File: config.mk
export PLATFORM = asap7
export DESIGN_NAME = ahb_lite_reg_slave
export DESIGN_NICKNAME = d
export VERILOG_FILES = /design/src/rtl/ahb_pkg.sv /design/src/rtl/ahb_err_fsm.sv /design/src/rtl/ahb_lite_reg_slave.sv
export SDC_FILE = /design/constraint.sdc
export NUM_CORES = 1
export LEC_CHECK = 0
export ABC_AREA = 1
export CAP_MARGIN = 5
export CORE_MARGIN = 0.75
export CORE_UTILIZATION = 40
export CORNER = WC
export DETAILED_ROUTE_END_ITERATION = 16
export DONT_BUFFER_PORTS = 1
export RECOVER_POWER = 100
export SLEW_MARGIN = 20
export SYNTH_ARGS = -nofsm -noshare
export SYNTH_HDL_FRONTEND = slang
export SYNTH_HIERARCHICAL = 1
export SYNTH_MINIMUM_KEEP_SIZE = 0
export SYNTH_SLANG_ARGS = --single-unit
File: constraint.sdc
# times in ps, capacitances in fF
create_clock -name hclk -period 470 [get_ports hclk]
set_clock_uncertainty 20 [all_clocks]
set_input_delay 47 -clock hclk [delete_from_list [all_inputs] [get_ports hclk]]
set_output_delay 47 -clock hclk [all_outputs]
set_load 3 [all_outputs]
File: src/rtl/ahb_pkg.sv
// Shared AHB-Lite encodings and the error-response FSM state type.
package ahb_pkg;

  typedef enum logic [1:0] {
    HTRANS_IDLE   = 2'd0,
    HTRANS_BUSY   = 2'd1,
    HTRANS_NONSEQ = 2'd2,
    HTRANS_SEQ    = 2'd3
  } htrans_e;

  localparam logic [2:0] HSIZE_BYTE = 3'd0;
  localparam logic [2:0] HSIZE_HALF = 3'd1;

  localparam logic HRESP_OKAY  = 1'b0;
  localparam logic HRESP_ERROR = 1'b1;

  typedef enum logic [1:0] {
    ERR_IDLE = 2'd0,
    ERR_1    = 2'd1,
    ERR_2    = 2'd2
  } err_state_e;

endpackage

File: src/rtl/ahb_err_fsm.sv
// Two-cycle AHB ERROR response sequencer: ERR1 stalls with ERROR, ERR2 completes it.
module ahb_err_fsm
  import ahb_pkg::*;
(
  input  logic hclk,
  input  logic hreset_n,
  input  logic start,
  output logic hready_out,
  output logic hresp
);

  err_state_e state, state_nxt;

  always_ff @(posedge hclk) begin
    if (!hreset_n) state <= ERR_IDLE;
    else           state <= state_nxt;
  end

  always_comb begin
    state_nxt  = state;
    hready_out = 1'b1;
    hresp      = HRESP_OKAY;
    case (state)
      ERR_IDLE: if (start) state_nxt = ERR_1;
      ERR_1: begin
        hready_out = 1'b0;
        hresp      = HRESP_ERROR;
        state_nxt  = ERR_2;
      end
      ERR_2: begin
        hresp     = HRESP_ERROR;
        // a new illegal transfer may be accepted as ERR2 completes
        state_nxt = start ? ERR_1 : ERR_IDLE;
      end
      default: state_nxt = ERR_IDLE;
    endcase
  end

endmodule

File: src/rtl/ahb_lite_reg_slave.sv
// AHB-Lite 8-bit register slave: payload (16b), data_size (5b), read-only err_status.
module ahb_lite_reg_slave
  import ahb_pkg::*;
#(
  parameter logic [2:0] ERR_STATUS_ADDRESS = 3'd1,
  parameter logic [2:0] PAYLOAD_ADDRESS    = 3'd2,
  parameter logic [2:0] DATA_SIZE_ADDRESS  = 3'd4
) (
  input  logic        hclk,
  input  logic        hreset_n,
  input  logic        hsel_x,
  input  logic        hready,
  input  logic        hwrite,
  input  logic [2:0]  haddr,
  input  logic [1:0]  htrans,
  input  logic [2:0]  hsize,
  input  logic [7:0]  hwdata,
  input  logic [1:0]  err_status,
  output logic [15:0] payload,
  output logic [4:0]  data_size,
  output logic [7:0]  hrdata,
  output logic        hready_out,
  output logic        hresp
);

  localparam logic [2:0] PAYLOAD_HI_ADDRESS = PAYLOAD_ADDRESS + 3'd1;

  logic       acc, illegal, addr_ok;
  logic       dp_vld, dp_write;
  logic [2:0] dp_addr;

  always_comb begin
    acc = hsel_x && hready &&
          (htrans_e'(htrans) == HTRANS_NONSEQ || htrans_e'(htrans) == HTRANS_SEQ);
    addr_ok = (haddr == ERR_STATUS_ADDRESS) || (haddr == PAYLOAD_ADDRESS) ||
              (haddr == PAYLOAD_HI_ADDRESS) || (haddr == DATA_SIZE_ADDRESS);
    illegal = (hsize > HSIZE_HALF) ||
              (hsize == HSIZE_HALF && haddr[0]) ||
              !addr_ok ||
              (hwrite && haddr == ERR_STATUS_ADDRESS);
  end

  // Only legal transfers get a data phase here; illegal ones are owned by the error FSM.
  always_ff @(posedge hclk) begin
    if (!hreset_n) begin
      dp_vld   <= 1'b0;
      dp_write <= 1'b0;
      dp_addr  <= '0;
    end else begin
      dp_vld <= acc && !illegal;
      if (acc) begin
        dp_write <= hwrite;
        dp_addr  <= haddr;
      end
    end
  end

  // Halfword writes land in the addressed byte only: the bus carries 8 bits.
  always_ff @(posedge hclk) begin
    if (!hreset_n) begin
      payload   <= '0;
      data_size <= '0;
    end else if (dp_vld && dp_write) begin
      if (dp_addr == PAYLOAD_ADDRESS)         payload[7:0]  <= hwdata;
      else if (dp_addr == PAYLOAD_HI_ADDRESS) payload[15:8] <= hwdata;
      else if (dp_addr == DATA_SIZE_ADDRESS)  data_size     <= hwdata[4:0];
    end
  end

  always_comb begin
    hrdata = '0;
    if (dp_vld && !dp_write) begin
      if (dp_addr == ERR_STATUS_ADDRESS)      hrdata = {6'b0, err_status};
      else if (dp_addr == PAYLOAD_ADDRESS)    hrdata = payload[7:0];
      else if (dp_addr == PAYLOAD_HI_ADDRESS) hrdata = payload[15:8];
      else if (dp_addr == DATA_SIZE_ADDRESS)  hrdata = {3'b0, data_size};
    end
  end

  ahb_err_fsm u_err_fsm (
    .hclk       (hclk),
    .hreset_n   (hreset_n),
    .start      (acc && illegal),
    .hready_out (hready_out),
    .hresp      (hresp)
  );

endmodule

==> run metrics, run 1 <==
status complete, no violations; Hold Path Stages 4; final RePlAce weighted congestion 0.525; worst setup margin ~21 ps; Buf+Inv Stages, Crit Path 2; worst min path class in -> reg; Post-Route WL about 540 um; FFs w/ async S/R, synth 0%; n_diodes 0; DRT iter0 DRCs 16; Die H 9.91 um; cell with the most instances after synthesis INVx1; syn_nets approximately 230; RSZ-0062 raised after global routing no; placed insts ~260; core area about 68 sq um; Ports 54; synth top area cells DFFHQNx1 (29%), NAND3x1 (13%), AOI21x1 (12%); WHS 3.33 ps; arrival time of the worst setup path about 380 ps; drc violations 0; GRT Util Overall 6.99%; TritonRoute pass-1 iters 2; CTS tree done; cells on worst reg2reg path 6; Worst path top cell family by delay flip-flops; via-per-instance ratio 5.91; Setup violations, final 0; Setup TNS Final 0 ps; dpl hpwl ~380 um; top-area cell type share of the netlist area approximately 29%; grt ovf 0; Worst path max stage delay approximately 110 ps; Place WS approximately 51 ps; Via Count 1909; CTS HTree Levels 1; list of most frequent post-synthesis cells INVx1 (29), AOI21x1 (28), DFFHQNx1 (28); Netlist cell types 28; Req. time, crit path between 400 and 500 ps; CTS Root Cell BUFx2; Pleak 368 nW; Slew HR 31.6%; DR WL/cell roughly 1.7 um; Hold Violations, Final 0; warnings from Yosys 33; Final min period approximately 450 ps; Net count, final about 290; period utilization a little over nine tenths; Yosys reg bits 28; total design power around 0.099 mW; cells after synthesis about 210; worst path cell trace BUFx3, NAND3x2, INVx2, AOI22x1, NOR2x1; syn avg cell area roughly 0.14 sq um; largest net degree at the start of global routing 24; maximum clock frequency approximately 2.2 GHz; Syn-to-layout area delta 17.1%; first-pass GRT wire length a little under 900 um; Max Slew Vio Count 0; ANT nets after route 0; Worst path slowest cell DFFHQNx1; later-pin clock latency in the skew report 78 ps; number of clock sinks 28; cts bufs inserted 3; num rows 30; CP Max Fanout 11; Initial Utilization a little over two fifths; ys flop type DFFHQNx1; Yosys top cell by area DFFHQNx1; Cell Pwr Density around 3000 mW/mm^2; die area ~98 sq um; clk slew on worst S/H paths between 70 and 80 ps; fraction of layout cells with a size suffix above 1 between 30% and 40%; Seq/Total Area, Yosys approximately 29%; crit end category output port; vias in the first global route approximately 1900; Crit. path cell count 5; final cell count without fillers ~320; CTS max path bufs 2; mapped cell area approximately 28 sq um; Die W approximately 9.9 um; Max IR drop VDD 0.985 mV; worst slew pin tran ~220 ps; crit start category flip-flop; CP Class reg -> out; number of max-cap violations 0; IO Port Bufs 0
==> cells in the final DEF (no fill, tap or decap) <==
master    netlist  layout
BUFx3           1       3
AOI211x1        2       2
OAI21x1        17      17
INVx5           1       1
BUFx6f          2       2
AOI21x1        28      28
AND2x2          2       2
AND3x4          1       1
NAND2x2         4       4
OA21x2          2       2
NAND3x1        23      23
DFFHQNx1       28      28
OR2x2           1       1
INVx1          29      30
AND3x1          2       2
AOI22x1         3       3
BUFx4f          0       2
NOR2x2          3       3
AO21x1          6       6
NOR2x1         22      22
NOR3x1          8       8
BUFx2           3      60
XOR2x1          1       1
NAND2x1         6       6
INVx2           5       5
NAND3x2         1       1
==> per-stage QoR <==
stage | utilization [%] | instance area, sq um
final | 48.8 | 33.1
after floorplan | - | 28.3
after detailed placement | 41.8 | 28.4
after global placement | 41.8 | 28.4
after CTS | 47.9 | 32.5
after global routing | 48.8 | 33.1
==> metal layers <==
| layer | up-vias | GRT usage [%] | wire (um) |
|---|---|---|---|
| M1 | 780 | - | - |
| M2 | 1013 | 14.4 | 217 |
| M3 | 85 | 14.9 | 265 |
| M4 | 31 | 2.32 | 38 |
| M5 | 0 | 2.20 | 21 |
| M6 | 0 | 0 | 0 |
| M7 | - | 0 | 0 |
==> power breakdown <==
part	internal (mW)	switching, mW	total, mW
Sequential	0.0559	0.000541	0.0565
Combinational	0.00641	0.0100	0.0167
Clock	0.00821	0.0174	0.0257
Total	0.0705	0.0280	0.0988
==> layout make-up <==
class | instances | area, sq um
Multi-Input combinational cell | 132 | 16.3
Timing Repair Buffer | 63 | 4.83
Inverter | 36 | 1.71
Fill cell | 386 | 34.7
Clock buffer | 4 | 0.335
Sequential cell | 28 | 8.16
Tap cell | 60 | 1.75
==> cell families (layout without fill, tap and decap cells) <==
kind of cell / after synthesis / count (layout) / synth area share [%]
compound gates: 58 / 58 / 23.9
xor+xnor: 1 / 1 / 0.619
buf+inv: 48 / 103 / 13.4
simple gates: 73 / 73 / 33.2
flops: 28 / 28 / 28.9
==> state kept, by name, indices dropped and copies added (netlist names) <==
register / flops
payload: 16
data_size: 5
dp_addr: 3
u_err_fsm/state: 2
dp_vld: 1
dp_write: 1
==> what timing repair did <==
item,4_1_cts,5_1_grt
setup endpoints to repair,8,8
pin swaps,1,3
endpoints found under the hold margin,28,1
hold buffers,44,1
gates resized for setup,3,3
setup buffers,6,7
==> tightest hold or removal path, stage by stage <==
cell and delay [ps]:
BUFx2 21, OA21x2 26, NOR2x1 16, AND3x1 26
==> final timing paths <==
check	start	to	slack [ps]
worst max-delay path	dp_addr[2]	hrdata[7]	21
worst min-delay path	haddr[2]	dp_vld	3
worst min register to register	data_size[2]	data_size[2]	77
worst max register to register	dp_write	payload[14]	21
(Power assumes the default switching activity.)
==> inputs of run 2 (changes only) <==
- SYNTH_HIERARCHICAL: 1 -> default
- SYNTH_MINIMUM_KEEP_SIZE: 0 -> default
==> run 2 against run 1 <==
  * Core utilization decreased by 0.39 points
  * Fmax decreased by 0.36%
  * Via count decreased by 1.7%
  * Clock-buffer cell count decreased by 1
  * Combinational power decreased by 9%
  * Critical path depth increased by 1
==> run metrics, run 2 <==
Top reg by flops payload; Net Sw Frac 28.2% (-0.17 points); n_diodes 0 (unchanged); Final min period 451 ps (+1.61 ps); Crit. path cell count 6 (+1); RSZ-0062 raised after global routing no; most frequent cells in the layout BUFx2 (62), INVx1 (32), AOI21x1 (30); Netlist cell types 25 (-11%); ys flop type DFFHQNx1; Yosys reg bits 28 (unchanged); cells on worst reg2reg path 6 (unchanged); Initial Utilization 40.9% (-0.78 points); Hold Violations, Final 0 (unchanged); syn_nets 230 (-0.43%); syn avg cell area 0.132 sq um (-2.7%); max FFs per register 16 (unchanged); drc violations 0 (unchanged); Worst path top cell family by delay flip-flops; number of max-cap violations 0 (unchanged); most common cell after layout, fill and taps aside BUFx2; min-delay src hwdata[5]; final RePlAce weighted congestion 0.528 (+0.48%); list of most frequent post-synthesis cells INVx1 (32), AOI21x1 (30), DFFHQNx1 (28); Min-Delay Endpoint payload[5]; IO Port Bufs 0 (unchanged); Reg2Reg Setup Slack 26 ps (+4 ps); grt ovf 0 (unchanged); core area 66.9 sq um (-1.3%); first-pass GRT wire length 798 um (-8.5%); die area 95.5 sq um (-2.7%); Yosys top cell by area DFFHQNx1; Slew HR 26.5% (-5.0 points); clk slew on worst S/H paths 78 ps (+3 ps); synth top area cells DFFHQNx1 (30%), NAND3x1 (13%), AOI21x1 (13%); Worst path slowest cell DFFHQNx1; fill count 380 (-1.6%); num rows 30 (unchanged); DR WL/cell 1.55 um (-8.0%); ANT nets after route 0 (unchanged); Ports 54 (unchanged); sequential share of power 59.7% (+2.6 points); later-pin clock latency in the skew report 77 ps (about the same); Die W 9.77 um (-1.3%); Worst path max stage delay 101 ps (-7 ps); Seq/Total Area, Yosys 29.8% (+0.94 points); CP most frequent cell NOR2x1; fraction of layout cells with a size suffix above 1 31.7% (-1.4 points); top-area cell type share of the netlist area 29.8% (+0.94 points); Die H 9.77 um (-1.3%); cts bufs inserted 3 (unchanged); Req. time, crit path 403 ps (about the same); Net Sw Power 0.0267 mW (-4.7%); via-per-instance ratio 5.83 (-1.4%); maximum clock frequency 2.22 GHz (-0.36%); worst min path class in -> reg; Setup TNS Final 0 ps (unchanged); Buf+Inv Stages, Crit Path 2 (unchanged); cell with the most instances after synthesis INVx1; Final Core Density 48.4% (-0.39 points); GRT Util Overall 6.48% (-0.51 points); worst path cell trace BUFx6f, NAND3x2, BUFx5, NOR2x1, NOR2x1, AOI21x1; CTS Root Cell BUFx2; DRT iter0 DRCs 14 (-2); clock share of power 24.3% (-1.7 points); CP Class reg -> out; CTS tree done; Via Count 1876 (-1.7%); Cell Pwr Density 2920 mW/mm^2 (-2.1%); reg-to-reg endpoint payload[7]; CTS HTree Levels 1 (unchanged); Max IR drop VDD 1.08 mV (+10%); arrival time of the worst setup path 384 ps (+2 ps); Max Slew Vio Count 0 (unchanged); Top Registers payload (16), data_size (5), dp_addr (3); worst slew pin tran 235 ps (+16.1 ps); RR Startpoint dp_write; TritonRoute pass-1 iters 3 (+1); Post-Route WL 498 um (-8.3%); largest net degree at the start of global routing 26 (+8.3%); CTS max path bufs 2 (unchanged); CP Max Fanout 14 (+3); mapped cell area 27.4 sq um (-3.1%); vias in the first global route 1840 (-5.3%); crit end category output port; warnings from Yosys 1 (-97%); combinational share of power 16.0% (-0.9 points); number of clock sinks 28 (unchanged); Setup violations, final 0 (unchanged); Net count, final 286 (-0.35%); Syn-to-layout area delta 18.4%; status complete, no violations; cells after synthesis 207 (-0.48%); Int Power 0.0677 mW (-3.9%); crit start category flip-flop; Hold Path Stages 4 (unchanged); Pleak 356 nW (-3.2%); dpl hpwl 362 um (-4.0%); FFs w/ async S/R, synth 0% (unchanged); period utilization 95.9% (+0.34 points)
==> run 2: worst max-delay path by stage <==
stage | startpoint | end
after floorplan | dp_addr[1] | hrdata[2]
after global placement | dp_addr[1] | hrdata[5]
after detailed placement | dp_addr[1] | hrdata[5]
after CTS | dp_addr[2] | hrdata[2]
after global routing | dp_addr[2] | hrdata[2]
final | dp_addr[2] | hrdata[2]
==> run 2: power by group through the flow <==
stage | clock network (mW) | logic [mW] | registers (mW)
final | 0.0231 | 0.0152 | 0.0566
after global routing | 0.0253 | 0.0159 | 0.0567
after detailed placement | 0 | 0.00948 | 0.0593
after CTS | 0.0237 | 0.0148 | 0.0566
after global placement | 0 | 0.00953 | 0.0593
after floorplan | 0 | 0.0104 | 0.0588
==> run 2: worst min-delay path: stages <==
cell and delay, ps:
BUFx2 23, BUFx2 31, NAND3x1 23, AOI21x1 15
==> run 2: layer usage <==
layer  wire length, um  track usage (%)  up-vias
M1                   -                -      775
M6                   0                0        0
M7                   0                0        -
M2                 196             13.7      985
M3                 236             13.3       83
M5                  18             1.75        0
M4                  46             2.64       33
==> run 2: per-stage QoR <==
| step | std cells | setup WS [ps] | hold WS [ps] | power [mW] | instance area (sq um) |
|---|---|---|---|---|---|
| 2_1_floorplan | 207 | 103 | 43.7 | 0.0692 | 27.4 |
| 5_1_grt | 322 | 1.69 | -0.405 | 0.0980 | 32.4 |
| 3_5_place_dp | 263 | 56.9 | 45.3 | 0.0687 | 28.0 |
| 6_report | 322 | 19.1 | 4.48 | 0.0948 | 32.4 |
| 3_3_place_gp | 263 | 58.4 | 45.0 | 0.0688 | 28.0 |
| 4_1_cts | 315 | 3.53 | 1.15 | 0.0951 | 31.9 |
==> run 2: layout make-up <==
type	count	area, sq um	area share [%]
clock buffer	3	0.219	0.675
clock inverter	1	0.0729	0.225
inverter	36	1.68	5.17
multi-input combinational	131	15.8	48.7
sequential	28	8.18	25.2
tap	60	1.75	5.40
timing repair buffer	63	4.74	14.6
==> run 2: timing repair <==
| action | CTS | global route |
|---|---|---|
| hold buffers | 42 | 3 |
| endpoints found under the setup margin | 8 | 8 |
| pin swaps | 0 | 1 |
| setup buffers | 6 | 4 |
| hold endpoints to repair | 27 | 3 |
| resized for setup | 1 | 2 |
==> run 2: cell families after synthesis <==
family / count (synthesis) / synth area share (%)
compound gates: 61 / 25.7
xor+xnor: 1 / 0.586
buf+inv: 48 / 12.6
flops: 28 / 29.8
simple gates: 69 / 31.4
==> inputs of run 3 (changes only) <==
- HOLD_SLACK_MARGIN: default -> 8.0
- SLEW_MARGIN: 20 -> default
==> run 3 against run 2 <==
  * Global-route usage up 0.15 points
  * Power up 0.29%
  * Clock-buffer cell count unchanged
  * Via count about the same
  * Combinational power up 3%
  * Critical path depth unchanged
  * Register-to-register slack better by 4 ps
  * Largest cell class unchanged
  * Core utilization up 0.65 points
==> run metrics, run 3 (synthesis results as in run 2) <==
status complete, no violations; max FFs per register 16 (unchanged); reg-to-reg endpoint payload[7]; uppermost routed layer M5; Min-Delay Endpoint data_size[0]; most frequent cells in the layout BUFx2 (68), INVx1 (32), AOI21x1 (30); CP Max Fanout 14 (unchanged); vias in the first global route 1875 (+1.9%); die area 95.5 sq um (unchanged); Top Registers payload (16), data_size (5), dp_addr (3); Reg2Reg Setup Slack 29 ps (+4 ps); Hold Path Stages 4 (unchanged); first-pass GRT wire length 818 um (+2.5%); Worst path top cell family by delay flip-flops; maximum clock frequency 2.22 GHz (about the same); WL M3 237 um (+0.42%); n_diodes 0 (unchanged); Req. time, crit path 403 ps (about the same); min-delay src hwdata[0]; via-per-instance ratio 5.72 (-1.8%); CTS max path bufs 2 (unchanged); drc violations 0 (unchanged); TritonRoute pass-1 iters 4 (+1); CTS Root Cell BUFx2; later-pin clock latency in the skew report 76 ps (about the same); Max Slew Vio Count 0 (unchanged); IO Port Bufs 0 (unchanged); Pleak 366 nW (+2.7%); Cell Pwr Density 2890 mW/mm^2 (-1.0%); Die H 9.77 um (unchanged); Max IR drop VDD 1.11 mV (+2.1%); ANT nets after route 0 (unchanged); Post-DP Area 28.0 sq um (unchanged); crit end category output port; Worst path max stage delay 100 ps (about the same); Buf+Inv Stages, Crit Path 2 (unchanged); design area 32.8 sq um (+1.3%); final cell count without fillers 328 (+1.9%); crit start category flip-flop; core area 66.9 sq um (unchanged); Setup TNS Final 0 ps (unchanged); Net count, final 292 (+2.1%); WL M2 199 um (+1.5%); fraction of layout cells with a size suffix above 1 33.2% (+1.5 points); Syn-to-layout area delta 20.0%; wire length on M4 45 um (-2.2%); DR WL/cell 1.53 um (-0.84%); RR Startpoint dp_write; CP Class reg -> out; Top reg by flops payload; placed insts 263 (unchanged); Post-Route WL 503 um (+1.0%); GRT Util Overall 6.63% (+0.15 points); CTS tree done; Ports 54 (unchanged); CTS HTree Levels 1 (unchanged); worst min path class in -> reg; number of max-cap violations 0 (unchanged); cells on worst reg2reg path 6 (unchanged); largest net degree at the start of global routing 26 (unchanged); most common cell after layout, fill and taps aside BUFx2; Setup violations, final 0 (unchanged); Slew HR 25.6% (-0.94 points); dpl hpwl 362 um (unchanged); CP most frequent cell NOR2x1; Die W 9.77 um (unchanged); WHS 11.8 ps (+7.33 ps); DRT iter0 DRCs 13 (-1); Via Count 1877 (+0.053%); RSZ-0062 raised after global routing no; number of clock sinks 28 (unchanged); cts bufs inserted 3 (unchanged); worst path cell trace BUFx6f, NAND3x2, BUFx4f, NOR2x1, NOR2x1, AOI21x1; grt ovf 0 (unchanged); clk slew on worst S/H paths 80 ps (+2 ps); Worst path slowest cell DFFHQNx1; Final min period 451 ps (-0.202 ps); final RePlAce weighted congestion 0.528 (unchanged); num rows 30 (unchanged); period utilization 95.9% (about the same); arrival time of the worst setup path 384 ps (about the same); worst slew pin tran 238 ps (+3.02 ps); Initial Utilization 40.9% (unchanged); Hold Violations, Final 0 (unchanged)
==> run 3: worst reg2reg max path: cells and delay by family, from the launching register on <==
kind / cells / stage delay (ps)
and+or+nand+nor: 2 / 100
AOI/OAI and AO/OA: 1 / 16
DFF: 1 / 114
buffers and inverters: 3 / 177
==> run 3: timing repair <==
| item | CTS | global route |
|---|---|---|
| setup buffers | 6 | 4 |
| gates resized for setup | 1 | 1 |
| hold buffers | 51 | 0 |
| setup endpoints to repair | 8 | 8 |
| endpoints found under the hold margin | 27 | 0 |
| pin swaps | 0 | 1 |
==> run 3: per-stage QoR <==
stage | setup WS (ps) | util (%) | power [mW]
final | 19.3 | 49.1 | 0.0951
after global routing | 0.0130 | 49.1 | 0.0982
after CTS | 3.53 | 48.7 | 0.0958
after detailed placement | 56.9 | 41.9 | 0.0687
after global placement | 58.4 | 41.9 | 0.0688
after floorplan | 103 | - | 0.0692
==> run 3: cell type report <==
| cell class | count | area (sq um) |
|---|---|---|
| Fill cell | 377 | 34.1 |
| Timing Repair Buffer | 69 | 5.18 |
| Inverter | 36 | 1.68 |
| Tap cell | 60 | 1.75 |
| Clock inverter | 1 | 0.0729 |
| Clock buffer | 3 | 0.219 |
| Multi-Input combinational cell | 131 | 15.8 |
| Sequential cell | 28 | 8.18 |
==> run 3: layer usage <==
metal | vias up | global-route usage, %
M7 | - | 0
M6 | 0 | 0
M5 | 0 | 1.75
M4 | 34 | 2.56
M3 | 79 | 13.5
M2 | 977 | 14.3
M1 | 787 | -
==> run 3: worst max path at each step <==
stage / startpoint / end / slack, ps / cells after the start
global placement: dp_addr[1] / hrdata[5] / 58 / 5
global route: dp_addr[2] / hrdata[2] / 0.01 / 6
finish: dp_addr[2] / hrdata[2] / 19 / 6
detailed placement: dp_addr[1] / hrdata[5] / 57 / 5
CTS: dp_addr[2] / hrdata[2] / 4 / 6
floorplan: dp_addr[1] / hrdata[2] / 103 / 6
==> run 3: power breakdown <==
part	internal, mW	switching (mW)	leakage [nW]
Combinational	0.00602	0.00924	291
Clock	0.00600	0.0169	3.89
Sequential	0.0559	0.000574	71.3
Total	0.0679	0.0268	366
